**config.mk**
```make
export PLATFORM = ihp-sg13g2
export DESIGN_NAME = uart_rx_buffer
export DESIGN_NICKNAME = d
export VERILOG_FILES = /design/src/rtl/uart_pkg.sv /design/src/rtl/byte_fifo.sv /design/src/rtl/uart_rx_buffer.sv
export SDC_FILE = /design/constraint.sdc
export NUM_CORES = 1
export LEC_CHECK = 0
export BUFFER_PORTS_ARGS = -buffer_cell sg13g2_buf_2
export CAP_MARGIN = 20
export CORE_ASPECT_RATIO = 0.8
export CORE_MARGIN = 22
export CORE_UTILIZATION = 40
export DETAILED_ROUTE_END_ITERATION = 8
export PLACE_DENSITY = 0.6
export REMOVE_ABC_BUFFERS = 1
export SYNTH_ARGS = -nofsm -noshare
export SYNTH_HDL_FRONTEND = slang
export SYNTH_SLANG_ARGS = --single-unit
```
**constraint.sdc**
```tcl
create_clock -name clk -period 1.75 [get_ports clk]
set_input_delay 0.35 -clock clk [delete_from_list [all_inputs] [get_ports clk]]
set_output_delay 0.35 -clock clk [all_outputs]
set_load 0.01 [all_outputs]
```
**src/rtl/uart_pkg.sv**
```systemverilog
// UART MMIO address map shared by the load-path encoder and the receive buffer.
package uart_pkg;

  localparam logic [31:0] UART_CTRL_ADDR    = 32'h8000_0000;
  localparam logic [31:0] UART_RXVALID_ADDR = 32'h8000_0004;
  localparam logic [31:0] UART_TXDATA_ADDR  = 32'h8000_0008;
  localparam logic [31:0] UART_RXDATA_ADDR  = 32'h8000_000c;

endpackage

```
**src/rtl/byte_fifo.sv**
```systemverilog
// Generic DEPTH x 8 circular byte buffer with registered pointers and occupancy count.
module byte_fifo #(
  parameter int DEPTH  = 8,
  parameter int ADDR_W = 3
) (
  input  logic              clk,
  input  logic              reset_n,
  input  logic              flush,
  input  logic              push,
  input  logic              pop,
  input  logic [7:0]        wrData,
  output logic [7:0]        headData,
  output logic [ADDR_W:0]   count,
  output logic              full,
  output logic              empty
);

  logic [7:0]        mem [DEPTH];
  logic [ADDR_W-1:0] rdPtr;
  logic [ADDR_W-1:0] wrPtr;
  logic              doPush;
  logic              doPop;

  // The caller only pushes when not full or popping in the same cycle.
  assign doPush = push && !flush;
  assign doPop  = pop && !empty && !flush;

  // NOTE: storage has no reset; the count gates every read, so stale contents are never visible.
  always_ff @(posedge clk) begin
    if (doPush) mem[wrPtr] <= wrData;
  end

  // DEPTH is a power of two, so pointer increment wraps DEPTH-1 -> 0 for free.
  always_ff @(posedge clk or negedge reset_n) begin
    if (!reset_n) begin
      rdPtr <= '0;
      wrPtr <= '0;
      count <= '0;
    end else if (flush) begin
      rdPtr <= '0;
      wrPtr <= '0;
      count <= '0;
    end else begin
      if (doPush) wrPtr <= wrPtr + ADDR_W'(1);
      if (doPop)  rdPtr <= rdPtr + ADDR_W'(1);
      case ({doPush, doPop})
        2'b10:   count <= count + (ADDR_W+1)'(1);
        2'b01:   count <= count - (ADDR_W+1)'(1);
        default: count <= count;
      endcase
    end
  end

  assign full     = (count == (ADDR_W+1)'(DEPTH));
  assign empty    = (count == '0);
  assign headData = empty ? 8'h00 : mem[rdPtr];

endmodule

```
**src/rtl/uart_rx_buffer.sv**
```systemverilog
// Receive byte buffer between the UART receiver and the load-path encoder:
// one pop per CPU load of the RX data address, sticky overflow on dropped bytes.
module uart_rx_buffer
  import uart_pkg::*;
#(
  parameter int          DEPTH        = 8,
  parameter int          ADDR_W       = 3,
  parameter logic [31:0] RX_DATA_ADDR = UART_RXDATA_ADDR
) (
  input  logic              clk,
  input  logic              reset_n,
  input  logic [7:0]        rx_data,
  input  logic              rx_valid,
  output logic              rx_ready,
  input  logic [31:0]       addr,
  input  logic              memRd,
  input  logic              flush,
  output logic [7:0]        DataOut,
  output logic              DataOutValid,
  output logic [ADDR_W:0]   count,
  output logic              overflow
);

  logic rdHit;
  logic rdSeen;
  logic pop;
  logic push;
  logic full;
  logic empty;

  // A held load pops only on its first cycle; rdSeen remembers the previous cycle's hit.
  assign rdHit        = memRd && (addr == RX_DATA_ADDR);
  assign DataOutValid = !empty;
  assign pop          = rdHit && !rdSeen && DataOutValid;
  assign rx_ready     = !full || pop;
  assign push         = rx_valid && rx_ready;

  byte_fifo #(
    .DEPTH  (DEPTH),
    .ADDR_W (ADDR_W)
  ) u_fifo (
    .clk      (clk),
    .reset_n  (reset_n),
    .flush    (flush),
    .push     (push),
    .pop      (pop),
    .wrData   (rx_data),
    .headData (DataOut),
    .count    (count),
    .full     (full),
    .empty    (empty)
  );

  always_ff @(posedge clk or negedge reset_n) begin
    if (!reset_n) begin
      rdSeen   <= 1'b0;
      overflow <= 1'b0;
    end else begin
      rdSeen <= rdHit;
      // A byte arriving during flush is discarded silently, not counted as a drop.
      if (flush)                      overflow <= 1'b0;
      else if (rx_valid && !rx_ready) overflow <= 1'b1;
    end
  end

endmodule

```
After elaboration in Yosys (flattened, before gate mapping)
Memory sizes are Yosys's and may differ from the RTL's.
Index checks and enable logic that the tools add are counted.

storage, ports and cells
  logic and storage cells = 44
  memory bits (writable) = 64
  register bits after elaboration = 12
  memories kept = 1
  bits of input ports = 45

cells by class
  equal/unequal tests = 4
  $add $sub $neg = 4
  mux-type cells = 11
  reduce and logical (&&, ||, !) cells = 19

memory list
  name        words  width  read ports  clocked after memory_dff  write ports  line             text
  u_fifo.mem  8      8      1           0                         1            byte_fifo.sv:18  logic [7:0] mem [DEPTH];

operators by type and width
  operator                number
  $eq A32 B32 Y1 const B  1
  $mux W3                 4
  $logic_and A1 B1 Y1     8
  $mux W8                 1
  $pmux W4 S2             1
  $add A3 B1 Y3 const B   2
  $reduce_bool A2 Y1      3
  $logic_not A1 Y1        5
  $add A4 B1 Y4 const B   1
  $eq A4 B4 Y1 const B    1
  $logic_not A4 Y1        1
  $mux W1                 4
  $mux W4                 1
  $sub A4 B1 Y4 const B   1
  $reduce_bool A3 Y1      1
  $eq A2 B1 Y1 const B    1
  $eq A2 B2 Y1 const B    1
  $logic_or A1 B1 Y1      1

Logic depth before layout (Yosys ltp)
Gate-level depths: netlist of run 1.

  word-level depth = 10
  mapped depth = 8
  depth with buffers taken out = 6

By module
Synthesis of run 1 repeated with hierarchy kept, for this count alone.

second synthesis, totals
  cell total of the unflattened synthesis = 286
  area, all modules = 6814.8 µm²

modules (own cells, without submodules)
  module          area each (µm²)  times used  cells an instance  seq. area each (µm²)
  byte_fifo       6399.3           1           256                3625.2
  uart_rx_buffer  415.5            1           30                 98.0

Worst setup path after synthesis of run 1
No wires, ideal clock.

  kind = in2reg
  start point = input port addr[22]
  end point = memory u_fifo.mem[5][0]
  path buffers = 1
  data required time = 1.628 ns
  cell stages on the path = 7
  path slack = -0.054 ns
  data arrival time = 1.682 ns
  cell sequence = nor4_1 > nand4_1 > nor4_2 > a21oi_2 > buf_4 > nor4_2 > mux2_1

on the way
  word-level cells in the longest chain between the ends = 9

ends and longest elaborated chain
  element                            line                  text
  start, declared                    uart_rx_buffer.sv:15  input logic [31:0] addr,
  $eq A32 B32 Y1                     uart_rx_buffer.sv:32  assign rdHit = memRd && (addr == RX_DATA_ADDR);
  $logic_and A1 B1 Y1                uart_rx_buffer.sv:32
  $logic_and A1 B1 Y1 (2 in series)  uart_rx_buffer.sv:34  assign pop = rdHit && !rdSeen && DataOutValid;
  $logic_or A1 B1 Y1                 uart_rx_buffer.sv:35  assign rx_ready = !full || pop;
  $logic_and A1 B1 Y1                uart_rx_buffer.sv:36  assign push = rx_valid && rx_ready;
  $logic_and A1 B1 Y1                byte_fifo.sv:25       assign doPush = push && !flush;
  $mux W1                            byte_fifo.sv:30       if (doPush) mem[wrPtr] <= wrData;
  $mux W1 (implied by the code)      byte_fifo.sv:30
  end, declared                      byte_fifo.sv:18

Every way passes these cells.

Worst setup path in the final report of run 1
  start point = input port addr[28]
  end point = output port rx_ready

on the way
  word-level cells in the longest chain between the ends = 5

ends and longest elaborated chain
  element                            line                  text
  $eq A32 B32 Y1                     uart_rx_buffer.sv:32
  $logic_and A1 B1 Y1                uart_rx_buffer.sv:32
  $logic_and A1 B1 Y1 (2 in series)  uart_rx_buffer.sv:34
  $logic_or A1 B1 Y1                 uart_rx_buffer.sv:35
  end, declared                      uart_rx_buffer.sv:14  output logic rx_ready,

Every way passes these cells.

==> results of run 1 <==
[kinds of logic after synthesis]
family	share of synthesized area [%]
mux	28.4
flops	55.3
simple gates	11.6
buf+inv	1.89
compound gates	2.10
xor+xnor	0.646
other cells	0.108
[cells in the mapped netlist, types with 2 or more instances]
| library cell | count |
|---|---|
| dfrbpq_1 | 76 |
| mux2_1 | 72 |
| nand2_1 | 18 |
| mux4_1 | 16 |
| buf_1 | 12 |
| a21oi_1 | 11 |
| nand2b_1 | 11 |
| nor2_1 | 9 |
| nor2b_1 | 8 |
| nor4_2 | 7 |
| nor4_1 | 5 |
| nand4_1 | 4 |
| or4_1 | 4 |
| inv_1 | 3 |
| nand3_1 | 3 |
| o21ai_1 | 3 |
| or3_1 | 3 |
| xor2_1 | 3 |
| or2_1 | 2 |
[timing repair]
| action | CTS | global route |
|---|---|---|
| cloned | 0 | 0 |
| gates resized for setup | 2 | 6 |
| setup buffers | 0 | 6 |
| setup endpoints to repair | 6 | 6 |
| hold buffers | 0 | 0 |
| pin swaps | 0 | 5 |
[through the flow]
stage	total power [mW]	utilization, %
floorplan	2.87	-
global placement	3.01	48.5
detailed placement	3.01	48.5
CTS	4.97	53.2
global route	5.08	53.8
finish	4.94	53.8
[per-layer routing]
layer / part of all wire, % / wire, um / vias to the layer above / GRT usage [%]
Metal1: - / - / 1367 / -
Metal2: 55 / 6720 / 1127 / 14.2
Metal3: 45 / 5560 / 0 / 9.42
Metal4: 0 / 0 / 0 / 0
Metal5: 0 / 0 / - / 0
[area by class of cell]
| class | instances | area (um^2) | area share [%] |
|---|---|---|---|
| repair buffers | 98 | 960 | 10.9 |
| multi-input cells | 182 | 2900 | 32.8 |
| tie cells | 64 | 464 | 5.26 |
| clock buffers | 17 | 749 | 8.48 |
| flip-flops and latches | 76 | 3720 | 42.1 |
| inverters | 3 | 16.3 | 0.185 |
| clock inverters | 4 | 21.8 | 0.246 |
[path summary, 6_finish.rpt]
kind	from	to	slack, ns
max	addr[28]	rx_ready	0.09
min	flush	u_fifo.wrPtr[1]$_DFFE_PN0P_	0.20
max reg2reg	u_fifo.count[1]$_DFFE_PN0P_	u_fifo.mem[4][5]$_DFFE_PP_	0.25
min reg2reg	overflow$_DFFE_PN0P_	overflow$_DFFE_PN0P_	0.30
max in group asynchronous	reset_n	rdSeen$_DFF_PN0_	1.18
min in group asynchronous	reset_n	u_fifo.count[1]$_DFFE_PN0P_	0.27
[flip-flops by register name, summed over array words and instances, names as in the netlist]
name          flops
u_fifo.count      4
u_fifo.rdPtr      3
rdSeen            1
u_fifo.mem       64
overflow          1
u_fifo.wrPtr      3
[power by group]
part / switching (mW) / internal (mW)
combinational: 0.134 / 0.203
sequential: 0.0655 / 2.60
clock: 0.568 / 1.37
[worst max-delay path: stages]
cell and delay [ns]:
buf_2 0.06, nor4_2 0.13, nand4_1 0.11, buf_2 0.11, nor4_2 0.15, a21oi_2 0.11
buf_8 0.10, buf_8 0.08, inv_1 0.03, buf_2 0.08
==> metrics.yaml, run 1 <==
status: "finished with violations"
violations: "max-fanout violations"
wirelength_um: 12300
start_util_pct: 41.0
grt_pass1_vias: 2774
ios: 60
hold_path_class: "in -> reg"
area_delta_synth_final_pct: 31.2
cts_buffers: 17
drt-pass1-iter-count: 4
slew_violations: 0
fin_tns_setup_ns: 0
maxCapViolCount: 0
grt_max_degree: 17
endpoint_kind: "output port"
synth-main-ff-cell: "dfrbpq_1"
routed_via_density: 5.62
power.density_nw_per_um2: 559
fin_hold_ws_ns: 0.200
dieArea_um2: 30300
cts.reportedPaths.clkPinSlew_ns: 0.03
routedWlPerCell_um: 27.7
cts_sinks: 76
rows: 30
antenna_found_initial: 0
setup_viol: 0
synthCells: 276
final_common_cell: "dfrbpq_1"
place_area_um2: 7970
overflow: 0
clockRootBuffer: "buf_8"
crit_arrival_ns: 1.31
hpwl_um: 9360
finClkSkew_ns: 0.00851
clock_path_buffers: 2
vdd_drop_max_v: 0.00378
final_cells: 444
synth_top_area_cell: "dfrbpq_1"
cp_max_fo: 7
fin_nets: 487
layout-drive-gt1-share_pct: 24.3
r2r_cells: 9
yosysWarnings: 1
period_needed_ns: 1.66
insertion_delay_ns: 0.30
ys_seq_elements: 76
hold_violations: 0
period_share_pct: 94.7
gp_congestion: 0.483
tap_cells: 0
ys_top_cells_by_area: "dfrbpq_1 55%, mux2_1 19%, mux4_1 9.0%, nor4_2 2.3%, nand2_1 1.9%"
syn_avg_cell_area_um2: 24.4
grt_use_total_pct: 5.78
antenna-diode-count: 0
core_um2: 16400
placed_cells: 417
drc: 0
final_area_um2: 8840
drt_iter0_drc: 56
synth_top_area_share_pct: 55.3
slew_headroom_pct: 90.9
dpl_worst_slack_ns: -0.0221
setup_ws_ns: 0.0924
fillerInstances: 872
via_count: 2494
syn_area_um2: 6740
critPathKind: "in -> out"
final_cell_mix: "75 x dfrbpq_1, 72 x mux2_1, 68 x buf_2, 64 x tiehi, 19 x buf_1"
power.leakage_nw: 538
whs_path_depth: 2
yosysSeqAreaShare_pct: 55.3
fmax_mhz: 603
die_w_um: 189
grt_pass1_wl_um: 19200
htree_levels: 4
cp-start-kind: "input port"
die_h_um: 160
cts_tree: "built"
ys_types: 25
final_antenna_net_count: 0
cp.required_ns: 1.40
drv_fanout: 1
worstMarginPinSlew_ns: 0.228
portBuffers: 59
(Power assumes the default switching activity.)
==> run 2, diff against run 1 <==
--- a/config.mk
+++ b/config.mk
@@ -11,7 +11,7 @@
 export CORE_MARGIN = 22
 export CORE_UTILIZATION = 40
 export DETAILED_ROUTE_END_ITERATION = 8
-export PLACE_DENSITY = 0.6
+export PLACE_DENSITY = 0.58
 export REMOVE_ABC_BUFFERS = 1
 export SYNTH_ARGS = -nofsm -noshare
 export SYNTH_HDL_FRONTEND = slang
==> constraint.sdc (replaced) <==
create_clock -name clk -period 2.1 [get_ports clk]
set_input_delay 0.42 -clock clk [delete_from_list [all_inputs] [get_ports clk]]
set_output_delay 0.42 -clock clk [all_outputs]
set_load 0.01 [all_outputs]
==> metrics.yaml, run 2 (synthesis results as in run 1) <==
overflow: 0  # unchanged
via_count: 2404  # -3.6%
gp_congestion: 0.482  # -0.15%
die_w_um: 189  # unchanged
fmax_mhz: 528
cts_sinks: 76  # unchanged
worstMarginPinSlew_ns: 0.327  # +0.0990 ns
cp.required_ns: 1.68  # +0.28 ns
cp-start-kind: "flop"
layout-drive-gt1-share_pct: 20.7  # -3.6 points
routed_via_density: 5.53  # -1.6%
regArea_um2: 3720  # about the same
power.density_nw_per_um2: 477  # -15%
drt_iter0_drc: 94  # +68%
rr_startpoint: "u_fifo.count[1]$_DFFE_PN0P_"
status: "finished with violations"
finClkSkew_ns: 0.00785  # -0.000665 ns
insertion_delay_ns: 0.29  # about the same
antenna-diode-count: 0  # unchanged
total_power_mw: 4.11  # -17%
fillerInstances: 901  # +3.3%
hpwl_um: 9370  # +0.12%
cts_tree: "built"
final_antenna_net_count: 0  # unchanged
ff2ff_setup_slack_ns: 0.50  # +0.25 ns
rsz0062_at_grt: "false"
critPathKind: "reg -> out"
endpoint_kind: "output port"
start_util_pct: 41.0  # unchanged
vdd_drop_max_v: 0.00839  # +120%
hold_violations: 0  # unchanged
drv_fanout: 1  # unchanged
die_h_um: 160  # unchanged
rows: 30  # unchanged
portBuffers: 59  # unchanged
ios: 60  # unchanged
clockRootBuffer: "buf_8"
fin_nets: 478  # -1.8%
cts.reportedPaths.clkPinSlew_ns: 0.03  # about the same
final_common_cell: "dfrbpq_1"
antenna_found_initial: 0  # unchanged
grt_max_degree: 17  # unchanged
power.leakage_nw: 543  # +0.93%
drt-pass1-iter-count: 4  # unchanged
ctsResizeCount: 0  # -2
core_um2: 16400  # unchanged
tap_cells: 0  # unchanged
grt_pass1_wl_um: 19100  # -0.56%
slew_violations: 0  # unchanged
final_util_pct: 52.4  # -1.3 points
slew_headroom_pct: 87.0  # -4.0 points
period_needed_ns: 1.89
wirelength_um: 12300  # +0.37%
dieArea_um2: 30300  # unchanged
setup_ws_ns: 0.208  # +0.115 ns
hold_path_class: "in -> reg"
crit_arrival_ns: 1.47  # +0.16 ns
largest_reg_flops: 64  # unchanged
hold_start: "flush"
area_delta_synth_final_pct: 27.9
reg_top3: "u_fifo.mem x64, u_fifo.count x4"
cp_max_fo: 7  # unchanged
postCtsSetupRepairBufs: 0  # unchanged
routedWlPerCell_um: 28.3  # +2.4%
htree_levels: 4  # unchanged
grt_pass1_vias: 2765  # -0.32%
startpoint: "u_fifo.count[1]$_DFFE_PN0P_"
fin_tns_setup_ns: 0  # unchanged
dpl_worst_slack_ns: 0.134  # +0.156 ns
period_share_pct: 90.1
clock_path_buffers: 2  # unchanged
cts_buffers: 17  # unchanged
maxCapViolCount: 0  # unchanged
largest_register: "u_fifo.mem"
final_cell_mix: "76 x dfrbpq_1, 72 x mux2_1, 65 x buf_2, 64 x tiehi, 24 x buf_1"
grt_use_total_pct: 5.69  # -0.090 points
drc: 0  # unchanged
violations: "max-fanout violations"
ctsHoldBuffers: 0  # unchanged
setup_viol: 0  # unchanged
multiInputGateArea_um2: 2880  # -0.75%
-- run 2: final cells by class --
type	count	area share, %
inverters	3	0.189
clock buffers	17	8.69
flip-flops and latches	76	43.2
clock inverters	4	0.253
tie cells	64	5.39
repair buffers	89	8.86
multi-input cells	182	33.4
-- run 2: stage by stage --
step	hold slack [ns]	cell area, um^2	std cells
after floorplan	0.286	7080	325
after global placement	0.272	7850	414
after detailed placement	0.297	7850	414
after CTS	0.276	8620	435
after global routing	0.289	8620	435
final	0.287	8620	435
-- run 2: power by group --
part,switching [mW],internal (mW)
sequential,0.0510,2.16
clock,0.477,1.14
combinational,0.110,0.164
-- run 2: path summary, 6_finish.rpt --
check | depth (start not counted) | endpoint
worst min-delay path | 2 | u_fifo.wrPtr[1]$_DFFE_PN0P_
worst max register to register | 8 | u_fifo.mem[4][3]$_DFFE_PP_
worst min register to register | 2 | overflow$_DFFE_PN0P_
max in group asynchronous | 2 | u_fifo.rdPtr[2]$_DFFE_PN0P_
worst max-delay path | 7 | rx_ready
min in group asynchronous | 1 | overflow$_DFFE_PN0P_
-- run 2: critical path, cell delays in order (launching register included) --
cell and delay, ns:
dfrbpq_1 0.22, nor3_1 0.21, nor2b_1 0.20, nor4_2 0.08, a21oi_2 0.16, buf_1 0.18
inv_1 0.05, buf_2 0.08
-- run 2: layer usage --
metal	part of all wire (%)	vias to the layer above	GRT usage (%)	wire (um)
Metal4	0.15	2	0	19
Metal5	0.0081	-	0	1
Metal2	57	1049	14.2	7030
Metal1	-	1347	-	-
Metal3	43	6	9.12	5280
